===== src/rtl/cpu_handshake_sender.sv =====
// Initiator end of a 4-phase SEND/ACK link: latches a word on request, walks
// SEND through raise / wait-ACK-high / drop / wait-ACK-low, with a per-phase
// timeout, a sticky error flag and a completed-transfer counter.
module cpu_handshake_sender #(
    parameter int unsigned SYNC_STAGES    = 2,
    parameter int unsigned TIMEOUT_CYCLES = 1024,
    parameter int unsigned CNT_W          = 16
) (
    input  logic             clk_cpu,
    input  logic             rst_cpu,
    input  logic             start_cpu,
    input  logic [31:0]      inputData_cpu,
    input  logic             ACK_cpu,
    output logic             SEND_cpu,
    output logic [31:0]      outData_cpu,
    output logic             busy_cpu,
    output logic             done_cpu,
    output logic             timeout_cpu,
    output logic [CNT_W-1:0] xferCount_cpu
);

    localparam int unsigned DATA_W   = 32;
    // Fewer than two synchronizer flops is never safe; clamp silently.
    localparam int unsigned SYNC_N   = (SYNC_STAGES < 2) ? 2 : SYNC_STAGES;
    localparam bit          TMO_EN   = (TIMEOUT_CYCLES != 0);
    // Timer only needs to reach TIMEOUT_CYCLES-1 before the phase is abandoned.
    localparam int unsigned TMR_W    = (TIMEOUT_CYCLES < 2) ? 1 : $clog2(TIMEOUT_CYCLES);
    localparam int unsigned TMR_LAST = TMO_EN ? (TIMEOUT_CYCLES - 1) : 0;

    typedef enum logic [2:0] {
        S_IDLE = 3'd0,
        S_REQ  = 3'd1,
        S_REL  = 3'd2,
        S_DONE = 3'd3,
        S_ERR  = 3'd4
    } state_t;

    state_t              state_q, state_n;
    logic [SYNC_N-1:0]   ack_sync_q;
    logic                ack_s;
    logic [TMR_W-1:0]    timer_q, timer_n;
    logic [DATA_W-1:0]   data_q, data_n;
    logic                tmo_q, tmo_n;
    logic [CNT_W-1:0]    cnt_q, cnt_n;
    logic                send_q;
    logic                busy_q;
    logic                done_q;
    logic                tmr_hit_c;

    // ACK crosses from the peripheral clock domain through a plain flop chain.
    always_ff @(posedge clk_cpu or posedge rst_cpu) begin
        if (rst_cpu) begin
            ack_sync_q <= '0;
        end else begin
            ack_sync_q <= {ack_sync_q[SYNC_N-2:0], ACK_cpu};
        end
    end

    assign ack_s = ack_sync_q[SYNC_N-1];

    // Phase budget exhausted when the timer sits on its last allowed value.
    assign tmr_hit_c = TMO_EN && (timer_q == TMR_W'(TMR_LAST));

    // FSM state, timer, latched data, error flag and counter registers.
    always_ff @(posedge clk_cpu or posedge rst_cpu) begin
        if (rst_cpu) begin
            state_q <= S_IDLE;
            timer_q <= '0;
            data_q  <= '0;
            tmo_q   <= 1'b0;
            cnt_q   <= '0;
        end else begin
            state_q <= state_n;
            timer_q <= timer_n;
            data_q  <= data_n;
            tmo_q   <= tmo_n;
            cnt_q   <= cnt_n;
        end
    end

    // Next-state logic; only the synchronized ACK steers the phases.
    always_comb begin
        state_n = state_q;
        timer_n = timer_q;
        data_n  = data_q;
        tmo_n   = tmo_q;
        cnt_n   = cnt_q;

        case (state_q)
            S_IDLE: begin
                // A still-high ACK from a previous cycle blocks acceptance.
                if (start_cpu && !ack_s) begin
                    state_n = S_REQ;
                    data_n  = inputData_cpu;
                    tmo_n   = 1'b0;
                    timer_n = '0;
                end
            end
            S_REQ: begin
                if (ack_s) begin
                    state_n = S_REL;
                    timer_n = '0;
                end else if (tmr_hit_c) begin
                    state_n = S_ERR;
                end else if (TMO_EN) begin
                    timer_n = timer_q + TMR_W'(1);
                end
            end
            S_REL: begin
                if (!ack_s) begin
                    state_n = S_DONE;
                end else if (tmr_hit_c) begin
                    state_n = S_ERR;
                end else if (TMO_EN) begin
                    timer_n = timer_q + TMR_W'(1);
                end
            end
            S_DONE: begin
                state_n = S_IDLE;
                cnt_n   = cnt_q + CNT_W'(1);
            end
            S_ERR: begin
                tmo_n = 1'b1;
                // Wait for the peripheral to release ACK before re-arming.
                if (!ack_s) begin
                    state_n = S_IDLE;
                end
            end
            default: begin
                state_n = S_IDLE;
            end
        endcase
    end

    // Handshake and status outputs follow the state one edge later.
    always_ff @(posedge clk_cpu or posedge rst_cpu) begin
        if (rst_cpu) begin
            send_q <= 1'b0;
            busy_q <= 1'b0;
            done_q <= 1'b0;
        end else begin
            send_q <= (state_q == S_REQ);
            busy_q <= (state_q != S_IDLE);
            done_q <= (state_q == S_DONE);
        end
    end

    assign SEND_cpu      = send_q;
    assign outData_cpu   = data_q;
    assign busy_cpu      = busy_q;
    assign done_cpu      = done_q;
    assign timeout_cpu   = tmo_q;
    assign xferCount_cpu = cnt_q;

endmodule


===== config.mk =====
export PLATFORM = asap7
export DESIGN_NAME = cpu_handshake_sender
export DESIGN_NICKNAME = d
export VERILOG_FILES = /design/src/rtl/cpu_handshake_sender.sv
export SDC_FILE = /design/constraint.sdc
export NUM_CORES = 1
export LEC_CHECK = 0
export BUFFER_PORTS_ARGS = -buffer_cell BUFx2_ASAP7_75t_R
export CORE_MARGIN = 1
export CORE_UTILIZATION = 24
export CORNER = TC
export CTS_CLUSTER_SIZE = 30
export DETAILED_ROUTE_END_ITERATION = 10
export PLACE_DENSITY = 0.44
export SYNTH_ARGS = -nofsm -noshare
export SYNTH_HDL_FRONTEND = slang
export SYNTH_SLANG_ARGS = --single-unit

===== constraint.sdc =====
# times in ps, capacitances in fF
create_clock -name clk_cpu -period 372 [get_ports clk_cpu]
set_input_delay 37.2 -clock clk_cpu [delete_from_list [all_inputs] [get_ports clk_cpu]]
set_output_delay 37.2 -clock clk_cpu [all_outputs]
set_load 5 [all_outputs]

# After elaboration in Yosys (flattened, before gate mapping)
# Cells that the tools add are included.
[word_totals]
reg_bits = 67
latch_bits = 0
ramBits = 0
romBits = 0
input_bits = 36
output_inout_bits = 52
mem_count = 0
[op_classes]
addsub = 2
n_mul = 0
div_mod_pow = 0
magnitude_cmp = 0
eq_ne = 8
n_shift = 0
mux = 13
bitwise_logic = 0
n_reduce_logical = 10
[op_table]
columns = ["operator", "count"]
rows = [
  ["$mux 10", 4],
  ["$pmux 10 s3", 1],
  ["$add 16x1->16 const B", 1],
  ["$mux 3", 5],
  ["$pmux 3 s4", 1],
  ["$add 10x1->10 const B", 1],
  ["$eq 10x10->1 const B", 1],
  ["$eq 3x2->1 const B", 2],
  ["$ne 2x2->1 const B", 3],
  ["$reduce_and 2->1", 3],
  ["$reduce_bool 3->1", 2],
  ["$eq 3x1->1 const B", 1],
  ["$eq 3x3->1 const B", 1],
  ["$logic_not 3->1", 1],
  ["$reduce_and 3->1", 1],
  ["$pmux 1 s2", 1],
  ["$reduce_bool 2->1", 1],
  ["$logic_and 1x1->1", 1],
  ["$logic_not 1->1", 1],
  ["$mux 1", 1],
]

# Logic depth before layout (Yosys ltp)
# Gate-level depths: netlist of run 1.
[logic_depth]
word_depth = 4
mapped_depth = 8

# Worst setup path before layout of run 1
# No wires, ideal clock.
[synth_path]
path_kind = "flip-flop to flip-flop"
startpoint = "register state_q[1]"
endpoint = "register cnt_q[13] (netlist: xferCount_cpu[13])"
setup_time_ps = 28.0
arrival_ps = 284.0
t_required_ps = 344.0
slack_ps = 60.0
stages_incl_launch_ff = 8
path_buffers = 2
period_less_slack_ps = 312.0
cell_sequence = "DFFASRHQNx1 BUFx6f OR2x2 OR5x1 OR4x1 BUFx6f OR4x1 XNOR2x1"
[synth_between]
elab_chain_len = 1
[synth_lines]
columns = ["element", "line_no", "text"]
rows = [
  ["from (decl)", "38", "state_t state_q, state_n;"],
  ["from (signal assigned)", "73", "state_q <= state_n;"],
  ["$eq 3x2->1", "89", "case (state_q)"],
  ["to (signal assigned)", "77", "cnt_q <= cnt_n;"],
  ["to (decl)", "44", "logic [CNT_W-1:0] cnt_q, cnt_n;"],
]
# Every way passes these cells.
# A chain may end at the register's enable or synchronous reset.

# Worst setup path in the final report of run 1
[layout_path]
startpoint = "register state_q[0]"
endpoint = "register cnt_q[15] (netlist: xferCount_cpu[15])"
# The elaborated chain is that of the path after synthesis.

==> results of run 1 <==
[cell usage after synthesis, drive strengths merged]
cell type,count,share of area
DFFASRHQN,67,0.56
INV,64,0.061
NAND2,35,0.067
OA21,34,0.076
BUF,14,0.025
OR3,14,0.027
OAI21,13,0.033
XNOR2,10,0.036
OR4,9,0.020
AND2,8,0.015
AND3,7,0.013
OA211,6,0.015
OR2,6,0.011
AND4,3,0.0067
AOI21,3,0.0076
NOR2,3,0.0057
OR5,3,0.0076
AO21,2,0.0038
AND5,1,0.0025
AO32,1,0.0025
NOR3,1,0.0035
OAI22,1,0.0032
TIEHI,1,0.00096
[repair_timing]
action | in CTS | in global routing
endpoints found under the hold margin | 33 | 0
endpoints found under the setup margin | 0 | 0
hold buffers | 34 | 0
[routing by layer]
| metal | up-vias | track usage | part of all wire |
|---|---|---|---|
| M7 | - | 0 | 0 |
| M5 | 0 | 0.0279 | 0.064 |
| M2 | 1794 | 0.0995 | 0.40 |
| M1 | 1280 | - | - |
| M3 | 147 | 0.0858 | 0.46 |
| M4 | 63 | 0.0191 | 0.075 |
| M6 | 0 | 0 | 0 |
[sequential cells by signal (all words and copies together), names as in the netlist]
signal	flops
outData_cpu	32
xferCount_cpu	16
timer_q	10
state_q	3
ack_sync_q	2
SEND_cpu	1
busy_cpu	1
done_cpu	1
timeout_cpu	1
[layout make-up]
cell class,count,area share
flip-flops and latches,67,0.411
multi-input cells,160,0.265
clock inverters,2,0.00283
tie cells,67,0.0475
repair buffers,127,0.153
well taps,100,0.0472
clock buffers,13,0.0276
inverters,64,0.0456
[power by group through the flow]
| stage | Combinational, mW | Sequential, mW | Clock [mW] |
|---|---|---|---|
| global route | 0.448 | 0.350 | 0.178 |
| finish | 0.428 | 0.345 | 0.166 |
| CTS | 0.433 | 0.345 | 0.172 |
| global placement | 0.425 | 0.351 | 0 |
| floorplan | 0.331 | 0.345 | 0 |
| detailed placement | 0.426 | 0.351 | 0 |
[final timing paths]
check                                    end     startpoint
setup / recovery           xferCount_cpu[15]     state_q[0]
hold / removal             xferCount_cpu[11]        rst_cpu
setup reg to reg           xferCount_cpu[15]     state_q[0]
hold reg to reg                ack_sync_q[1]  ack_sync_q[0]
max in group asynchronous     outData_cpu[5]        rst_cpu
min in group clk_cpu           ack_sync_q[0]        ACK_cpu
[cells in the final DEF (no fill, tap or decap)]
master       netlist  routed
AND2x2             8       8
AND3x1             7       7
AND4x1             3       3
AND5x1             1       1
AO21x1             2       2
AO32x1             1       1
AOI21x1            3       3
BUFx10             0       3
BUFx2             12     121
BUFx3              0       4
BUFx4              0       9
BUFx6f             2       2
BUFx8              0       1
DFFASRHQNx1       67      67
INVx1             64      63
INVx2              0       1
INVx3              0       1
INVx5              0       1
NAND2x1           35      35
NOR2x1             3       3
NOR3x1             1       1
OA211x2            6       6
OA21x2            34      34
OAI21x1           13      13
OAI22x1            1       1
OR2x2              6       6
OR3x1             14      14
OR4x1              9       9
OR5x1              3       3
TIEHIx1            1      67
XNOR2x1            2       2
XNOR2x2            8       8
[kinds of logic (layout without fill, tap and decap cells)]
| group | count (synthesis) | after routing |
|---|---|---|
| AO/OA/AOI/OAI | 60 | 60 |
| XOR/XNOR | 10 | 10 |
| buffers and inverters | 78 | 206 |
| flip-flops | 67 | 67 |
| other | 1 | 67 |
| AND/OR/NAND/NOR | 90 | 90 |
[worst max-delay path: stages (launching register included)]
cell and delay, ps:
DFFASRHQNx1 62, OR2x2 27, OR5x1 62, OR4x1 64
OR3x1 41, XNOR2x2 30
==> impl_results.md, run 1 <==
- Hold Vio Cnt, Final: 0
- Vias in the first global route: 3190
- CTS H-tree depth: 3
- Clock latency on the worst-skew pair: 64 ps
- I/O pin count: 88
- Port Buffers: 87
- # DRC: 0
- Syn avg cell area: 0.150 µm²
- Placed inst area: 57.4 µm²
- Post-Layout Cell Count: 600
- LEAKAGE: 42.1 nW
- Area of the multi-input gates: 16.3 µm²
- Overall power: 0.939 mW
- Pint: 0.564 mW
- Adder-cell share of the synthesized area: 0
- Sequential share of power: 0.367
- Starting Density: 0.246
- Die span in y: 15.8 µm
- Placed insts: 551
- PnR worst setup slack: 69.4 ps
- First-pass GRT wire length: 1490 µm
- Design Area, Final: 61.7 µm²
- Crit path max fanout: 7
- Share of cells above drive strength 1: 0.410
- CTS max path bufs: 2
- Sw Share: 0.399
- CTS resizes: 0
- Wire length per cell: 1.52 µm
- FP Rows: 50
- M3 WL post-DR: 416 µm
- Max Slew Vio Count: 0
- Combinational power share: 0.456
- CP arrival: 348 ps
- Initial DRC count: 63
- Final Net Count: 532
- Setup_tns: 0 ps
- Grt total ovfl: 0
- Reg2reg setup slack: 69 ps
- Util after Layout: 0.332
- Post-place setup slack: 72.9 ps
- Vias per Instance: 5.47
- Final Skew: 4.19 ps
- Final Wtd Congestion: 0.533
- Minimum clock period after layout: 303 ps
- Synthesized area: 45.8 µm²
- Detail Placement HPWL: 654 µm
- Worst hold path class: primary input to asynchronous set/reset pin
- Critical path launch point type: flip-flop
- Syn Inst Count: 306
- Pwr dens: 15200 mW/mm²
- Worst Path Class, Setup: flip-flop to flip-flop
- Post-synth cell types: 25
- Number of synthesized register bits: 67
- Hold_ws: 5.59 ps
- Final antenna-violating net count: 0
- Max rail drop VDD: 2.97 mV
- Period utilization: 0.814
- Post-synthesis xor/xnor area fraction: 0.0357
- DIE AREA: 250 µm²
- Worst-Margin Slew: 152 ps
- Seq/Total Area, Yosys: 0.555
- Reg clk slew, reported paths: 24 ps
- Wl on M2: 367 µm
- Drt pass-1 iters: 4
- Post-synthesis simple-gate area fraction: 0.180
- Max_cap viols: 0
- Max Freq: 3300 MHz
- Max_slew headroom: 0.526
- Sequential Area: 25.4 µm²
- Core footprint: 186 µm²
- DR WL M4: 68 µm
- Total setup buffers inserted after CTS: 0
- CTS buffer count: 9
- Synth warn: 1
- Sw power: 0.375 mW
- Layout fillers: 956
- CTS tree: built
- Worst Path Required: 418 ps
- Compound-gate portion of the synthesized area: 0.141
- Setup violations, final: 0
- Syn-to-layout area delta: 35.0%
- Worst R2R Path Depth: 5
- Clk sink count: 67
- Clk pwr share: 0.177
- Largest net degree at the start of global routing: 65
- Combinational family with the most area after synthesis: simple AND/OR/NAND/NOR gates
- Via count: 3284
- GRT Total Usage: 0.0469
- Critical Path End Type: flip-flop
- Ant. Diodes: 0
- Status: completed
- Clock root buffer: BUFx4
- Die Wd: 15.8 µm
- Wire length after detailed routing: 911 µm
- RSZ-0062 raised after global routing: false
No activity file was read; power rests on OpenSTA's default activity.
==> inputs of run 2 (changes only) <==
==> constraint.sdc (replaced) <==
# times in ps, capacitances in fF
create_clock -name clk_cpu -period 300 [get_ports clk_cpu]
set_input_delay 30 -clock clk_cpu [delete_from_list [all_inputs] [get_ports clk_cpu]]
set_output_delay 30 -clock clk_cpu [all_outputs]
set_load 5 [all_outputs]
==> impl_results.md, run 2 (synthesis gave the netlist of run 1 again) <==
- Grt total ovfl: 0
- Pwr dens: 18500 mW/mm²
- Worst-Margin Slew: 131 ps
- Hold Vio Cnt, Final: 0
- Critical Path End Type: flip-flop
- Final antenna-violating net count: 0
- Period utilization: 0.957
- Most frequent cells in the layout: BUFx2 (133), DFFASRHQNx1 (67), TIEHIx1 (67)
- Syn-to-layout area delta: 38.4%
- # DRC: 0
- DIE AREA: 250 µm²
- Max Slew Vio Count: 0
- Clock latency on the worst-skew pair: 62 ps
- Final Wtd Congestion: 0.520
- RSZ-0062 raised after global routing: false
- FP Rows: 50
- Hold_ws: 5.11 ps
- Die Wd: 15.8 µm
- Clk sink count: 67
- Setup_tns: 0 ps
- Layout fillers: 952
- Post-Layout Cell Count: 620
- First-pass GRT wire length: 1500 µm
- Clock root buffer: BUFx4
- CTS H-tree depth: 3
- Final Net Count: 552
- CTS tree: built
- Sw Share: 0.393
- CTS resizes: 0
- Detail Placement HPWL: 674 µm
- Die span in y: 15.8 µm
- Critical path launch point type: flip-flop
- Vias in the first global route: 3244
- Combinational power share: 0.464
- I/O pin count: 88
- Worst hold path class: primary input to flip-flop
- Largest net degree at the start of global routing: 53
- Status: completed
- Slowest cell delay on critical path: 62 ps
- Slowest CP cell: DFFASRHQNx1
- Max Freq: 3480 MHz
- CTS buffer count: 9
- Util after Layout: 0.341
- Worst path cell trace: BUFx3 -> NAND2x1 -> AOI21x1 -> OR3x1 -> BUFx3 -> OR3x1 -> OA211x2
- LEAKAGE: 44.4 nW
- GRT Total Usage: 0.0477
- Largest register FFs: 32
- Placed insts: 561
- Reg clk slew, reported paths: 21 ps
- Max_slew headroom: 0.590
- Starting Density: 0.246
- Clk pwr share: 0.173
- Via count: 3343
- Commonest non-fill, non-tap cell in the layout: BUFx2
- Worst path bufs/invs: 2
- Initial DRC count: 57
- Total setup buffers inserted after CTS: 0
- Worst Path Required: 357 ps
- Max rail drop VDD: 2.92 mV
- Sequential share of power: 0.363
- Crit path max fanout: 14
- Vias per Instance: 5.39
- Family with the most delay on the worst path: simple AND/OR/NAND/NOR gates
- Drt pass-1 iters: 3
- Pint: 0.711 mW
- Wire length after detailed routing: 925 µm
- CTS max path bufs: 2
- Sw power: 0.460 mW
- Minimum clock period after layout: 287 ps
- Wire length per cell: 1.49 µm
- Share of cells above drive strength 1: 0.435
- Ant. Diodes: 0
- Port Buffers: 87
- Core footprint: 186 µm²
- Worst Path Class, Setup: flip-flop to flip-flop
- Setup violations, final: 0
- Max_cap viols: 0
- CP arrival: 344 ps
- Overall power: 1.17 mW
- Final Skew: 3.76 ps
## run 2: layer usage
metal  track usage  wire (µm)  vias up
M1               -          -     1320
M2           0.104        375     1811
M3          0.0871        424      147
M4          0.0175         65       65
M5          0.0279         60        0
M6               0          0        0
M7               0          0        -
## run 2: path summary, 6_finish.rpt
path | start | slack [ps] | endpoint | cells after the start
setup / recovery | state_q[0] | 13 | timer_q[6] | 7
hold / removal | inputData_cpu[11] | 5 | outData_cpu[11] | 3
setup reg to reg | state_q[0] | 13 | timer_q[6] | 7
hold reg to reg | ack_sync_q[0] | 47 | ack_sync_q[1] | 1
max in group asynchronous | rst_cpu | 192 | state_q[1] | 4
min in group asynchronous | rst_cpu | 7 | outData_cpu[19] | 3
## run 2: power groups by stage
stage	clock network (mW)	registers (mW)	logic, mW
finish	0.203	0.425	0.543
global route	0.218	0.432	0.569
CTS	0.209	0.426	0.548
detailed placement	0	0.433	0.538
global placement	0	0.432	0.537
floorplan	0	0.428	0.411
## run 2: cell type report
cell class,instances,area (µm²),share of cell area
Tie cell,67,2.93,0.0463
Timing Repair Buffer,147,11.1,0.175
Inverter,64,2.83,0.0447
Tap cell,100,2.92,0.0460
Sequential cell,67,25.4,0.401
Multi-Input combinational cell,160,16.3,0.258
Clock buffer,15,1.85,0.0292
## run 2: metrics by stage
stage	cell area, µm²	setup slack [ps]
6_report	63.3	13.0
5_1_grt	63.3	3.05
3_3_place_gp	58.3	21.2
4_1_cts	62.8	14.7
3_5_place_dp	58.3	17.5
2_1_floorplan	48.7	-3.16
## run 2: tightest hold or removal path, stage by stage
cell	delay [ps]
BUFx2	15
BUFx2	17
OA21x2	22
## run 2: what timing repair did
| action | 4_1_cts | 5_1_grt |
|---|---|---|
| setup endpoints to repair | 0 | 0 |
| hold endpoints to repair | 60 | 8 |
| hold buffers | 36 | 8 |
==> inputs of run 3 (changes only) <==
--- a/config.mk
+++ b/config.mk
@@ -11,7 +11,7 @@
 export CORNER = TC
 export CTS_CLUSTER_SIZE = 30
 export DETAILED_ROUTE_END_ITERATION = 10
-export PLACE_DENSITY = 0.44
+export PLACE_DENSITY = 0.45
 export SYNTH_ARGS = -nofsm -noshare
 export SYNTH_HDL_FRONTEND = slang
 export SYNTH_SLANG_ARGS = --single-unit
==> constraint.sdc (replaced) <==
# times in ps, capacitances in fF
create_clock -name clk_cpu -period 260 [get_ports clk_cpu]
set_input_delay 26 -clock clk_cpu [delete_from_list [all_inputs] [get_ports clk_cpu]]
set_output_delay 26 -clock clk_cpu [all_outputs]
set_load 5 [all_outputs]
==> impl_results.md, run 3 (synthesis gave the netlist of run 1 again) <==
- Max rail drop VDD: 4.15 mV
- Violated checks: hold timing, setup timing
- Starting Density: 0.246
- Worst Path Required: 305 ps
- Max_slew headroom: 0.408
- Hold_ws: -1.13 ps
- Post-place setup slack: -15.9 ps
- Post-Layout Cell Count: 673
- Most frequent cells in the layout: BUFx2 (157), DFFASRHQNx1 (67), TIEHIx1 (67)
- PnR worst setup slack: -14.9 ps
- First-pass GRT wire length: 1630 µm
- Max_cap viols: 0
- CTS tree: built
- Critical Path End Type: flip-flop
- Placed insts: 579
- CP startpoint: state_q[0]
- Worst-Margin Slew: 189 ps
- Wl on M2: 392 µm
- Final Skew: 3.83 ps
- Die Wd: 15.8 µm
- Syn-to-layout area delta: 51.1%
- Largest register FFs: 32
- Via count: 3634
- FF-to-FF Start: state_q[0]
- M3 WL post-DR: 474 µm
- GRT Total Usage: 0.0517
- Initial DRC count: 139
- Minimum clock period after layout: 275 ps
- Max Used Layer: M5
- Critical path launch point type: flip-flop
- Worst path cell trace: OR2x2 -> OR5x1 -> OR4x1 -> OR3x1 -> XNOR2x2
- Worst Path Class, Setup: flip-flop to flip-flop
- Clock root buffer: BUFx4
- Pwr dens: 20400 mW/mm²
- Clock latency on the worst-skew pair: 62 ps
- Slowest CP cell: DFFASRHQNx1
- Final antenna-violating net count: 0
- Overall power: 1.41 mW
- DIE AREA: 250 µm²
- Share of cells above drive strength 1: 0.511
- Worst hold path class: primary input to asynchronous set/reset pin
- Util after Layout: 0.372
- CP arrival: 320 ps
- Status: complete, but fails checks
- Max Freq: 3640 MHz
- Detail Placement HPWL: 686 µm
- Setup violations, final: 40
- CTS H-tree depth: 3
- Final Wtd Congestion: 0.527
- Largest net degree at the start of global routing: 68
- # DRC: 0
- FP Rows: 50
- Slowest cell delay on critical path: 62 ps
- RSZ-0062 raised after global routing: true
- Vias per Instance: 5.40
- Grt total ovfl: 0
- Vias in the first global route: 3607
- Core footprint: 186 µm²
- CTS buffer count: 9
- Clk sink count: 67
- Ant. Diodes: 0
- Period utilization: 1.06
- Die span in y: 15.8 µm
- Worst path bufs/invs: 0
- Port Buffers: 87
- Crit path max fanout: 5
- CTS max path bufs: 2
- Drt pass-1 iters: 2
- I/O pin count: 88
- Wire length after detailed routing: 1000 µm
- Commonest non-fill, non-tap cell in the layout: BUFx2
- LEAKAGE: 53.4 nW
- DR WL M4: 87 µm
- Wire length per cell: 1.49 µm
- Family with the most delay on the worst path: simple AND/OR/NAND/NOR gates
- Reg clk slew, reported paths: 21 ps
- Final Net Count: 606
- Hold Vio Cnt, Final: 1
- Max Slew Vio Count: 0
==> run 3: cell types whose count changed in the layout (fill, tap and decap cells not counted), sizes merged <==
cell / previous run / this run
BUF: 162 / 214
INV: 64 / 65
==> run 3: tightest hold or removal path, delay by kind of cell <==
family | cells | cell delay (ps)
buf+inv | 4 | 70
==> run 3: timing repair <==
item	CTS	global route
endpoints found under the setup margin	51	52
cloned	4	0
setup buffers	8	2
endpoints found under the hold margin	73	4
pin swaps	12	9
gates resized for setup	27	2
hold buffers	64	4
==> run 3: cell type report <==
type | instances | area (µm²)
tie | 67 | 2.93
tap | 100 | 2.92
inverter | 64 | 2.86
multi-input combinational | 160 | 17.1
sequential | 67 | 25.4
timing repair buffer | 201 | 16.3
clock inverter | 1 | 0.102
clock buffer | 13 | 1.44
fill | 964 | 117
==> run 3: worst paths after layout <==
kind / to / slack [ps] / cells past startpoint
worst min-delay path: outData_cpu[4] / -1 / 4
max in group asynchronous: outData_cpu[27] / 192 / 4
worst max register to register: xferCount_cpu[15] / -15 / 5
min in group clk_cpu: timeout_cpu / 15 / 3
worst min register to register: ack_sync_q[1] / 43 / 1
worst max-delay path: xferCount_cpu[15] / -15 / 5
==> run 3: layer usage <==
| layer | vias up | GRT usage |
|---|---|---|
| M1 | 1424 | - |
| M2 | 1978 | 0.108 |
| M3 | 177 | 0.0985 |
| M4 | 55 | 0.0272 |
| M5 | 0 | 0.0210 |
| M6 | 0 | 0 |
| M7 | - | 0 |
==> run 3: metrics by stage <==
| step | area [µm²] | setup TNS, ps |
|---|---|---|
| finish | 69.1 | -228 |
| global route | 69.1 | -526 |
| CTS | 68.7 | -508 |
| detailed placement | 60.0 | -506 |
| global placement | 60.0 | -448 |
| floorplan | 48.7 | -789 |
==> run 3: report_power, final <==
| group | total (mW) | internal (mW) | leakage (nW) | switching [mW] |
|---|---|---|---|---|
| sequential | 0.496 | 0.416 | 11.4 | 0.0800 |
| combinational | 0.713 | 0.336 | 40.1 | 0.377 |
| clock | 0.204 | 0.101 | 1.88 | 0.103 |
| total | 1.41 | 0.853 | 53.4 | 0.560 |
